$ cat src/rtl/nand_counter.sv
// rtl/nand_counter.sv - loadable up-counter built from NAND cells, with a registered wrap pulse
// All next-state logic is NAND instances; the only behavioural blocks are the state flops.

module basic_nand (
  input  logic a,
  input  logic b,
  output logic y
);
  assign y = ~(a & b);
endmodule

// Relay model: two series contacts pull the output low only when both coils are energised.
module physical_level_nand (
  input  logic a,
  input  logic b,
  output logic y
);
  logic pull_down;
  assign pull_down = a & b;
  assign y = pull_down ? 1'b0 : 1'b1;
endmodule

module nand_cell #(
  parameter bit USE_PHYSICAL = 1'b0
) (
  input  logic a,
  input  logic b,
  output logic y
);
  generate
    if (USE_PHYSICAL) begin : g_phys
      physical_level_nand u_nand (.a(a), .b(b), .y(y));
    end else begin : g_basic
      basic_nand u_nand (.a(a), .b(b), .y(y));
    end
  endgenerate
endmodule

module nand_counter #(
  parameter int WIDTH        = 16,
  parameter bit USE_PHYSICAL = 1'b0
) (
  input  logic             clk,
  input  logic             rst,
  input  logic             st,
  input  logic             en,
  input  logic [WIDTH-1:0] x,
  output logic [WIDTH-1:0] q,
  output logic             wrap
);
  logic [WIDTH:0]   carry;
  logic [WIDTH-1:0] sum;
  logic [WIDTH-1:0] d;
  logic             wrap_nst;
  logic             wrap_n;
  logic             wrap_d;

  assign carry[0] = en;

  generate
    for (genvar i = 0; i < WIDTH; i++) begin : g_bit
      logic xor_t, xor_u, xor_v;
      logic and_n;
      logic nst, mux_a, mux_b;

      // Half adder: sum = q ^ c (4 NANDs), carry = q & c (2 NANDs)
      nand_cell #(.USE_PHYSICAL(USE_PHYSICAL)) u_xor0 (.a(q[i]),  .b(carry[i]), .y(xor_t));
      nand_cell #(.USE_PHYSICAL(USE_PHYSICAL)) u_xor1 (.a(q[i]),  .b(xor_t),    .y(xor_u));
      nand_cell #(.USE_PHYSICAL(USE_PHYSICAL)) u_xor2 (.a(carry[i]), .b(xor_t), .y(xor_v));
      nand_cell #(.USE_PHYSICAL(USE_PHYSICAL)) u_xor3 (.a(xor_u), .b(xor_v),    .y(sum[i]));
      nand_cell #(.USE_PHYSICAL(USE_PHYSICAL)) u_and0 (.a(q[i]),  .b(carry[i]), .y(and_n));
      nand_cell #(.USE_PHYSICAL(USE_PHYSICAL)) u_and1 (.a(and_n), .b(and_n),    .y(carry[i+1]));

      // Gating x with st keeps an unknown x out of q while not loading.
      nand_cell #(.USE_PHYSICAL(USE_PHYSICAL)) u_mux0 (.a(st),     .b(st),     .y(nst));
      nand_cell #(.USE_PHYSICAL(USE_PHYSICAL)) u_mux1 (.a(x[i]),   .b(st),     .y(mux_a));
      nand_cell #(.USE_PHYSICAL(USE_PHYSICAL)) u_mux2 (.a(sum[i]), .b(nst),    .y(mux_b));
      nand_cell #(.USE_PHYSICAL(USE_PHYSICAL)) u_mux3 (.a(mux_a),  .b(mux_b),  .y(d[i]));
    end
  endgenerate

  // Final carry only rises when en=1 and q is all-ones; a load suppresses it.
  nand_cell #(.USE_PHYSICAL(USE_PHYSICAL)) u_wrap0 (.a(st),           .b(st),       .y(wrap_nst));
  nand_cell #(.USE_PHYSICAL(USE_PHYSICAL)) u_wrap1 (.a(carry[WIDTH]), .b(wrap_nst), .y(wrap_n));
  nand_cell #(.USE_PHYSICAL(USE_PHYSICAL)) u_wrap2 (.a(wrap_n),       .b(wrap_n),   .y(wrap_d));

  always_ff @(posedge clk or posedge rst) begin
    if (rst) begin
      q    <= '0;
      wrap <= 1'b0;
    end else begin
      q    <= d;
      wrap <= wrap_d;
    end
  end
endmodule

$ cat config.mk
export PLATFORM = ihp-sg13g2
export DESIGN_NAME = nand_counter
export DESIGN_NICKNAME = d
export VERILOG_FILES = /design/src/rtl/nand_counter.sv
export SDC_FILE = /design/constraint.sdc
export NUM_CORES = 1
export LEC_CHECK = 0
export BUFFER_PORTS_ARGS = -buffer_cell sg13g2_buf_1
export CAP_MARGIN = 20
export CORE_MARGIN = 25
export CORE_UTILIZATION = 50
export DETAILED_ROUTE_END_ITERATION = 7
export PLACE_DENSITY_LB_ADDON = 0.1
export SLEW_MARGIN = 10
export SYNTH_ARGS = -nofsm -noshare
export SYNTH_HDL_FRONTEND = slang
export SYNTH_HIERARCHICAL = 1
export SYNTH_SLANG_ARGS = --single-unit
$ cat constraint.sdc
create_clock -name clk -period 2.3 [get_ports clk]
set_clock_uncertainty 0.05 [all_clocks]
set_input_delay 0 -clock clk [delete_from_list [all_inputs] [get_ports clk]]
set_output_delay 0 -clock clk [all_outputs]
set_load 0.02 [all_outputs]
==> flow_results.org, run 1 <==
** Synth
- Post-synthesis cell area :: 2615 um^2
- Among all flip-flop cells after synthesis, the most frequent one is dfrbpq_1.
- Of the total synthesized cell area, the portion taken by AND, OR, NAND and NOR gates is 67.87%.
- Synthesized instance count :: 181
- Yosys printed between 300 and 400 warnings.
- The share of synthesized area in the top cell type comes to approximately 68%.
- Sequential share of the synthesized area :: approximately a third
- The synthesized netlist contains 3 unique library cells.
- Most frequent cells after synthesis :: 163 x nand2_2, 17 x dfrbpq_1, 1 x inv_2
- nand2_2 is the most common cell in the netlist.
- The synthesized netlist devotes 0% of its cell area to XOR and XNOR gates.
- Syn_area_per_cell :: 14.45 um^2
- Of the post-synthesis cell area, the part taken by muxes is 0%.
- Summing the areas of all compound-gate instances in the mapped netlist gives 0% of the synthesized area.
- Yosys attributes the largest share of cell area to nand2_2 68%, dfrbpq_1 32%, inv_2 0.28%.
- Dominant combinational cell family by area after synthesis :: simple AND/OR/NAND/NOR gates
- Register bit total from synthesis :: 17
- Net count after synthesis :: 201
- The synthesized design spends more area on one cell type than any other, namely nand2_2.

** Floorplan
- In this run the standard cell core region covers 4866 um^2.
- For this floorplan the total number of well-tap instances is 0.
- In this run the count of I/O pins placed on the die edge is 37.
- The die covers 14960 um^2.
- The die is 122.3 um wide.
- Cell row count :: 18
- Initial core utilization :: a little over half
- From bottom edge to top edge, the die measures around 120 um.

** GRT
- Maximum number of pins on one net before global-route repair :: 9
- Global router's overall resource usage :: 4.516%
- Wire length of the first global-routing pass :: around 7600 um
- Global routing used 11.94% of the available Metal2 tracks.
- Initial antenna violation count :: 0
- For this run, global-route usage on Metal3 was measured as 6.746%.
- Congestion Overflow GR :: 0
- In the global route stage, Metal4 resource usage came out at 0%.
- The number of global-route vias before repair is 1378.
- Layer carrying the most global-route usage :: Metal2

** Clock network
- CTS built an H-tree with a depth of 2.
- Maximum number of buffers from clock root to sink :: 2
- TritonCTS clock tree :: done
- Clock-pin slew was measured on the worst setup and hold paths at about 0.040 ns.
- Cell at the root of the clock tree :: buf_4
- Number of buffers created by CTS :: 5
- The tree built by TritonCTS fans out to 17 sinks.
- Insertion delay to the later sink of the worst-skew pair :: 0.18 ns

** Min path
- The tightest min-delay check is of the primary input to asynchronous set/reset pin type.

** Detailed routing
- The detailed router finished its first iteration with 58 violations.
- After detailed routing, the average wire length per cell comes to 16.57 um.
- After detailed routing, the number of vias per cell comes to 4.571.
- For this run, the detailed router's first-pass iteration total came to 4.
- Antenna violation net count after detailed routing :: 0
- Post-detailed-route DRC marker count :: 0
- Summed over all layers, the routed wires come to 4989 um.
- Total vias in the final route :: 1376

** Worst setup path
- In this run the register-to-register setup slack is -0.12 ns.
- By startpoint and endpoint, the worst setup path is classified as flip-flop to flip-flop.
- Along the worst path, the maximum fanout reaches 2.
- Data on the critical path arrives at its endpoint at 2.44 ns.
- STA classifies the critical path startpoint as a flip-flop.
- The cell that appears most often on the critical path is buf_1.
- Data required, critical path :: around 2.3 ns
- Slowest stage cell on the critical path :: dfrbpq_2
- Highest cell delay on the worst timing path :: 0.19 ns
- CP Capture Type :: flip-flop

** Finish
- Final nets :: 320
- For this run, the number of standard cells in the final layout without fillers is 301.
- Counting the fill cells in the layout gives roughly 220.
- 0 antenna diodes ended up in the layout.
- Ratio of cells with drive above 1 in the final layout :: 57.14%
- From synthesis to final layout, the design area changed by 40.25%.

** Timing
- Number of pins with negative max-slew slack in the final report :: 0
- RSZ-0062 raised after global routing :: true
- Measured against its own limit, the worst slew margin works out to 90.79%.
- The max-fanout violation count is 0.
- F_max :: approximately 410 MHz
- Final-report hold violation count :: 0
- Subtracting the final worst setup slack from the clock period gives 2.420 ns.
- Fraction of the cycle the final worst path needs :: 105.2%
- For the pin with the worst max-slew slack, the measured transition is roughly 0.23 ns.
- Final-report setup violation count :: 5
- Setup slack on the critical path of the routed design comes to -0.1201 ns.

** Place
- Gpl congestion :: 0.4855
- Number of cells after detailed placement :: 241
- Summed over all nets, the half-perimeter wirelength after detailed placement is 3728 um.
- The count of buffers added on input and output ports is 36.

** Flow run
- Max capacitance violation total :: 0

** Status
- The final reports fail on negative setup slack.
- Outcome :: finished with violations
per-layer routing:
metal | routed length [um] | part of all wire (%)
Metal5 | 0 | 0
Metal3 | 1889 | 38
Metal2 | 3043 | 61
Metal4 | 55 | 1.1
sequential cells by signal (all words and copies together), names as in the netlist:
| register | count |
|---|---|
| q | 16 |
| wrap | 1 |
cell usage in the layout (no fill, tap or decap):
master,netlist,final
dfrbpq_1,17,16
buf_4,0,5
dlygate4sd3_1,0,16
dfrbpq_2,0,1
inv_2,1,1
inv_1,0,3
buf_2,0,2
nand2_2,163,163
buf_1,0,94
final cells by class:
type | instances | area (um^2) | area share, %
Multi-Input combinational cell | 163 | 1774 | 48.39
Sequential cell | 17 | 834.6 | 22.76
Clock inverter | 3 | 16.33 | 0.4453
Inverter | 1 | 7.258 | 0.1979
Clock buffer | 5 | 72.58 | 1.979
Timing Repair Buffer | 112 | 961.6 | 26.22
worst paths after layout:
path / startpoint / to / cells past startpoint
setup / recovery: q[0] / q[2] / 33
max in group asynchronous: rst / q[15] / 3
hold reg to reg: q[10] / q[10] / 4
min in group clk: st / q[12] / 3
hold / removal: rst / wrap / 2
setup reg to reg: q[0] / q[2] / 33
through the flow:
step	TNS (ns)	worst slack, ns	hold slack (ns)	util, %	area [um^2]
2_1_floorplan	-0.9943	-0.3500	0.03843	-	2616
3_3_place_gp	-0.1439	-0.05940	0.1046	62.71	3052
3_5_place_dp	-0.2548	-0.1036	0.1084	62.71	3052
4_1_cts	-0.1162	-0.05672	0.02229	71.70	3489
5_1_grt	-1.581	-0.3378	0.03452	75.35	3667
6_report	-0.4065	-0.1201	0.02385	75.35	3667
kinds of logic after synthesis:
logic type,after synthesis
buffers and inverters,1
DFF,17
and+or+nand+nor,163
repair_timing:
item / 4_1_cts / 5_1_grt
endpoints found under the setup margin: 3 / 6
pin swaps: 9 / 12
gates resized for setup: 0 / 2
endpoints found under the hold margin: 16 / 0
hold buffers: 16 / 0
setup buffers: 12 / 25
critical path, delay by kind of cell, from the launching register on:
family        cells  cell delay (ns)
buf+inv          24             1.60
simple gates      9             0.49
flops             1             0.19
Power of run 1 is left out: the tool's default activity adds up to more than one toggle a clock period on the data nets, which glitch-free logic cannot reach.
==> inputs of run 2 (changes only) <==
--- a/config.mk
+++ b/config.mk
@@ -8,7 +8,7 @@
 export BUFFER_PORTS_ARGS = -buffer_cell sg13g2_buf_1
 export CAP_MARGIN = 20
 export CORE_MARGIN = 25
-export CORE_UTILIZATION = 50
+export CORE_UTILIZATION = 56
 export DETAILED_ROUTE_END_ITERATION = 7
 export PLACE_DENSITY_LB_ADDON = 0.1
 export SLEW_MARGIN = 10
@@ -16,3 +16,4 @@
 export SYNTH_HDL_FRONTEND = slang
 export SYNTH_HIERARCHICAL = 1
 export SYNTH_SLANG_ARGS = --single-unit
+export TNS_END_PERCENT = 20
==> constraint.sdc (replaced) <==
create_clock -name clk -period 2.6 [get_ports clk]
set_clock_uncertainty 0.05 [all_clocks]
set_input_delay 0 -clock clk [delete_from_list [all_inputs] [get_ports clk]]
set_output_delay 0 -clock clk [all_outputs]
set_load 0.02 [all_outputs]
==> flow_results.org, run 2 (synthesized netlist as in run 1, its figures left out) <==
** Clock network
- The number of gates resized after CTS was 0.
- TritonCTS built the clock tree.
- Clock latency on the worst-skew pair, taken at its later pin, is 0.20 ns.
- In this run the number of H-tree levels came out at 2.
- In this run the deepest clock path goes through 2 buffers.
- Counting the buffers created by CTS gives 5.
- Num Clock Sinks :: 17
- The cell sitting at the root of the clock tree is a buf_2.
- After clock tree synthesis, the clock-pin slew on the worst setup and hold paths is about 0.060 ns.

** Timing
- Number of max-fanout violations in the final report :: 0
- RSZ-0062 raised after global routing :: true
- Slew of the pin with the lowest slew margin :: roughly 0.25 ns
- For this run, the top clock speed supported by timing is 397.4 MHz.
- Setup violations remaining at the end of the flow were counted as 0.
- The total count of hold-check failures in the final report was 0.
- For the finished layout, the period the worst path requires is around 2.5 ns.
- Fraction of the cycle the final worst path needs :: 96.78%
- Number of pins with negative max-slew slack in the final report :: 0
- Worst-case headroom to the max-slew limit :: 89.94%

** Floorplan
- The core region is 4349 um^2.
- Die Height :: between 100 and 150 um
- Die outline area :: 14000 um^2
- Initial core utilization :: approximately three fifths
- The design received a total of 0 well taps at floorplan.
- The die is 118.3 um wide.
- Row generation in the floorplan step produced 17 rows.
- For this design the top-level I/O count stands at 37.

** Flow run
- Max capacitance violation total :: 0

** Worst setup path
- Max Fanout on Critical Path :: 3
- Data required, critical path :: approximately 2.6 ns
- The slowest stage of the critical path belongs to the cell dfrbpq_2.
- For this run, the slowest stage of the critical path takes 0.21 ns.
- By startpoint and endpoint, the worst setup path is classified as flip-flop to flip-flop.
- Origin of the critical flop-to-flop path :: q[0]
- The endpoint identified for the worst register-to-register timing path is q[15].
- Most used cell, CP :: nand2_2
- For the worst setup path, the data arrival time is 2.55 ns.
- Critical path startpoint category :: flip-flop
- The worst register-to-register path has a setup slack of 0.08 ns.
- The worst setup path is captured at a flip-flop.
- Count of cells along the worst register-to-register path :: 35

** Detailed routing
- Using the TritonRoute via totals, the vias-per-cell ratio works out to 4.598.
- First drt pass iteration count :: 3
- Detailed Route WL :: 4733 um
- After detailed routing, the average wire length per cell comes to 17.46 um.
- After detailed routing, the number of remaining DRC violations is 0.
- Once detail routing completed, the nets flagged for antenna violations numbered 0.
- Total vias in the final route :: around 1200
- Count of routing violations after the opening detailed-route iteration :: 40

** Finish
- The register with the most flip-flops in the final layout is q.
- The library cell used most frequently in the layout, excluding fill and tap cells, is nand2_2.
- Final nets :: 290
- Largest registers :: q x16, wrap x1
- The area growth from synthesis to layout is 31.78%.
- The register with the most flip-flops in the layout has 16 of them.
- Final Instance Area :: 3446 um^2
- Highest-count cells in the layout ignoring fill and taps :: 163 x nand2_2, 63 x buf_1, 19 x dlygate4sd3_1, 16 x dfrbpq_1, 5 x buf_2
- Ratio of cells with drive above 1 in the final layout :: a little over three fifths
- The number of antenna diodes in the final layout is 0.

** Place
- Dpl cell area :: just under 3000 um^2
- During placement, the flow inserted port buffers numbering 36.
- Half-perimeter wire length after detailed placement :: about 3500 um
- The congestion estimate from routability-driven global placement came to about 0.50.

** Status
- The run finished with clean final reports.

** Min path
- The tightest min-delay check is of the primary input to flip-flop type.
- The startpoint identified for the worst hold timing path is en.
- Hold Path Stages :: 5
- Endpoint of the worst hold-timing path :: q[0]

** GRT
- Congestion Overflow GR :: 0
- Vias in the first global route :: 1247
- The initial antenna violation count came to 0.
- Global router's overall resource usage :: approximately 4.8%
- Maximum number of pins on one net before global-route repair :: 9
- The first global-routing pass estimated 7416 um of wire.
## run 2: changes by cell type in the layout (fill, tap and decap cells not counted)
cell	previous run	this run
buf_4	5	0
buf_1	94	63
dlygate4sd3_1	16	19
buf_2	2	5
## run 2: worst max-delay path by stage
stage          startpoint    end
2_1_floorplan        q[0]  q[15]
3_3_place_gp         q[0]  q[15]
3_5_place_dp         q[0]  q[15]
4_1_cts              q[0]  q[15]
5_1_grt              q[0]  q[15]
6_report             q[0]  q[15]
## run 2: timing repair
item / CTS / global route
pin swaps: 4 / 17
gates cloned: 0 / 0
endpoints found under the hold margin: 17 / 0
setup endpoints to repair: 2 / 3
setup buffers: 4 / 11
hold buffers: 19 / 0
## run 2: layout make-up
class | count | area, um^2
multi-input cells | 163 | 1774
fillers | 206 | 903.6
flip-flops and latches | 17 | 834.6
repair buffers | 82 | 767.5
clock buffers | 5 | 45.36
clock inverters | 3 | 16.33
inverters | 1 | 7.258
## run 2: metrics by stage
stage / hold WS, ns / TNS [ns] / utilization, % / std cells / setup WS (ns)
final: 0.03143 / 0 / 79.22 / 271 / 0.08362
after global routing: 0.02752 / -0.3180 / 79.22 / 271 / -0.1159
after CTS: 0.02397 / 0 / 77.39 / 260 / 0.01025
after detailed placement: 0.1084 / -0.09302 / 68.17 / 229 / -0.06001
after global placement: 0.1052 / 0 / 68.17 / 229 / 0.01920
after floorplan: 0.03843 / -0.08178 / - / 181 / -0.04998
## run 2: critical path: cells and delay by family, from the launching register on
| family | cells | cell delay [ns] |
|---|---|---|
| DFF | 1 | 0.21 |
| and+or+nand+nor | 35 | 2.13 |
## run 2: routing by layer
metal   part of all wire [%]  up-vias  routed length (um)  track usage, %
Metal5                     0        -                   0               0
Metal4                     0        0                   0               0
Metal3                    40        0                1897           7.040
Metal2                    60      507                2836           12.76
Metal1                     -      739                   -               -
Power of run 2 is left out for the same reason.
==> inputs of run 3 (changes only) <==
--- a/config.mk
+++ b/config.mk
@@ -5,11 +5,11 @@
 export SDC_FILE = /design/constraint.sdc
 export NUM_CORES = 1
 export LEC_CHECK = 0
-export BUFFER_PORTS_ARGS = -buffer_cell sg13g2_buf_1
 export CAP_MARGIN = 20
 export CORE_MARGIN = 25
-export CORE_UTILIZATION = 56
+export CORE_UTILIZATION = 63
 export DETAILED_ROUTE_END_ITERATION = 7
+export DONT_BUFFER_PORTS = 1
 export PLACE_DENSITY_LB_ADDON = 0.1
 export SLEW_MARGIN = 10
 export SYNTH_ARGS = -nofsm -noshare
==> flow_results.org, run 3 (synthesized netlist as in run 1, its figures left out) <==
** Finish
- Register ranked first by flip-flop count :: q
- In the final layout, the registers with the most flip-flops are q x16, wrap x1.
- Most frequent standard cell in the layout excluding fill and tap cells :: nand2_2
- Flip-flop count of the largest register, all copies and words added :: 16
- Highest-count cells in the layout ignoring fill and taps :: 163 x nand2_2, 44 x dlygate4sd3_1, 37 x buf_1, 16 x dfrbpq_1, 8 x buf_2
- Number of diodes :: 0
- Non-Filler Instances :: 275
- Final nets :: 294
- From synthesis to final layout, the design area changed by 42.33%.
- Ratio of cells with drive above 1 in the final layout :: 62.91%

** Place
- Gpl congestion :: 0.5073
- Number of port buffers :: 0
- Including well taps, the total number of placed cells is 191.
- After legalization and detailed placement, the total HPWL measured 3325 um.

** Clock network
- In this run, CTS created clock tree buffers numbering 5.
- Num Clock Sinks :: 17
- Cell at the root of the clock tree :: buf_2
- Maximum number of buffers from clock root to sink :: 2
- Worst-path clk slew :: 0.07 ns
- Insertion delay to the later sink of the worst-skew pair :: 0.21 ns
- TritonCTS built the clock tree.
- Number of H-tree branching levels :: 2

** GRT
- Vias in the first global route :: approximately 1300
- The total overflow left after global routing is 0.
- Initial antenna violation count :: 0
- In the global route stage, overall resource usage came out at 6.513%.
- Wire length of the first global-routing pass :: 9201 um
- Entering global routing, the biggest net connects 42 pins.

** Status
- Failing checks :: negative setup slack
- The flow ran to the end, but the final reports show violations.

** Worst setup path
- Arrival time worst endpoint :: 2.79 ns
- Highest cell delay on the worst timing path :: 0.21 ns
- The worst setup path is of the flip-flop to flip-flop kind.
- STA classifies the critical path endpoint as a flip-flop.
- Most used cell, CP :: nand2_2
- The worst setup path is launched from a flip-flop.
- For this design, the slowest cell found on the critical path is dfrbpq_2.
- Along the worst path, the maximum fanout reaches 3.
- Data required, critical path :: 2.64 ns

** Detailed routing
- Once detail routing completed, the nets flagged for antenna violations numbered 0.
- For this block, the routed nets add up to 7761 um of wire.
- Via density per instance :: 6.095
- After detailed routing, the number of remaining DRC violations is 0.
- Across all layers, the routed design uses 1676 vias.
- The first detailed-routing pass ran for 4 iterations.
- Dividing the detail-routed wire length by the instance count gives 28.22 um.
- The detailed router finished its first iteration with ~190 violations.

** Timing
- For the pin with the worst max-slew slack, the measured transition is between 0.2 and 0.3 ns.
- Number of pins with negative max-slew slack in the final report :: 0
- The final critical path takes up 105.4% of the cycle.
- Based on the critical path, the design can be clocked at up to about 360 MHz.
- Number of max-fanout violations in the final report :: 0
- Hold is met by 0.09604 ns.
- RSZ-0062 raised after global routing :: true
- The worst path in the final design needs a cycle of ~2.7 ns, including I/O delays and setup.
- Final-report hold violation count :: 0
- Worst-case headroom to the max-slew limit :: between 80% and 90%
- Slack of the critical path :: -0.1415 ns
- Final-report setup violation count :: 4

** Flow run
- Max-cap violations in this run came to 0.

** Floorplan
- 37 I/O pins were placed.
- Initial core utilization :: 67.72%
- The die is approximately 110 um tall.
- From left edge to right edge, the die measures 114.4 um.
- The design received a total of 0 well taps at floorplan.
- Core footprint :: between 3000 and 4000 um^2
- The floorplan has 16 rows.
- The die covers 13090 um^2.

** Min path
- Path category of the worst min-delay check :: primary input to flip-flop
-- run 3: cell types whose count changed in the layout (fill, tap and decap cells not counted), sizes merged --
cell         delta
dlygate4sd3    +25
dlygate4sd2     +2
buf            -23
-- run 3: worst max-delay path, delay by kind of cell, from the launching register on --
| family | cells | cell delay (ns) |
|---|---|---|
| simple gates | 34 | 2.27 |
| flops | 1 | 0.21 |
| buf+inv | 1 | 0.10 |
-- run 3: timing repair --
item / 4_1_cts / 5_1_grt
pin swaps: 5 / 22
endpoints found under the hold margin: 22 / 0
endpoints found under the setup margin: 2 / 6
resized for setup: 0 / 5
setup buffers: 4 / 25
hold buffers: 46 / 0
-- run 3: final cells by class --
class | instances | area, um^2
fill | 53 | 139.7
multi-input combinational | 163 | 1774
timing repair buffer | 86 | 1043
clock inverter | 3 | 16.33
inverter | 1 | 7.258
clock buffer | 5 | 45.36
sequential | 17 | 834.6
-- run 3: stage by stage --
stage	setup WS [ns]	instance area, um^2	setup TNS, ns	utilization, %
2_1_floorplan	-0.04998	2616	-0.08178	-
3_3_place_gp	0.004778	2689	0	69.64
3_5_place_dp	-0.07522	2689	-0.1282	69.64
4_1_cts	0.01379	3531	0	91.45
5_1_grt	-0.3116	3721	-1.302	96.38
6_report	-0.1415	3721	-0.3868	96.38
-- run 3: per-layer routing --
metal	vias up	GRT usage, %	wire, um
Metal1	749	-	-
Metal2	779	18.13	4317
Metal3	148	8.670	2661
Metal4	0	0.4801	783
Metal5	-	0	0
-- run 3: final timing paths --
check	slack (ns)	depth (start not counted)	end	startpoint
worst max-delay path	-0.14	35	q[15]	q[0]
worst min-delay path	0.1	4	q[5]	st
worst max register to register	-0.14	35	q[15]	q[0]
worst min register to register	0.45	4	q[14]	q[14]
max in group asynchronous	1.62	4	q[15]	rst
min in group asynchronous	0.34	2	q[13]	rst
Power of run 3 is left out for the same reason.
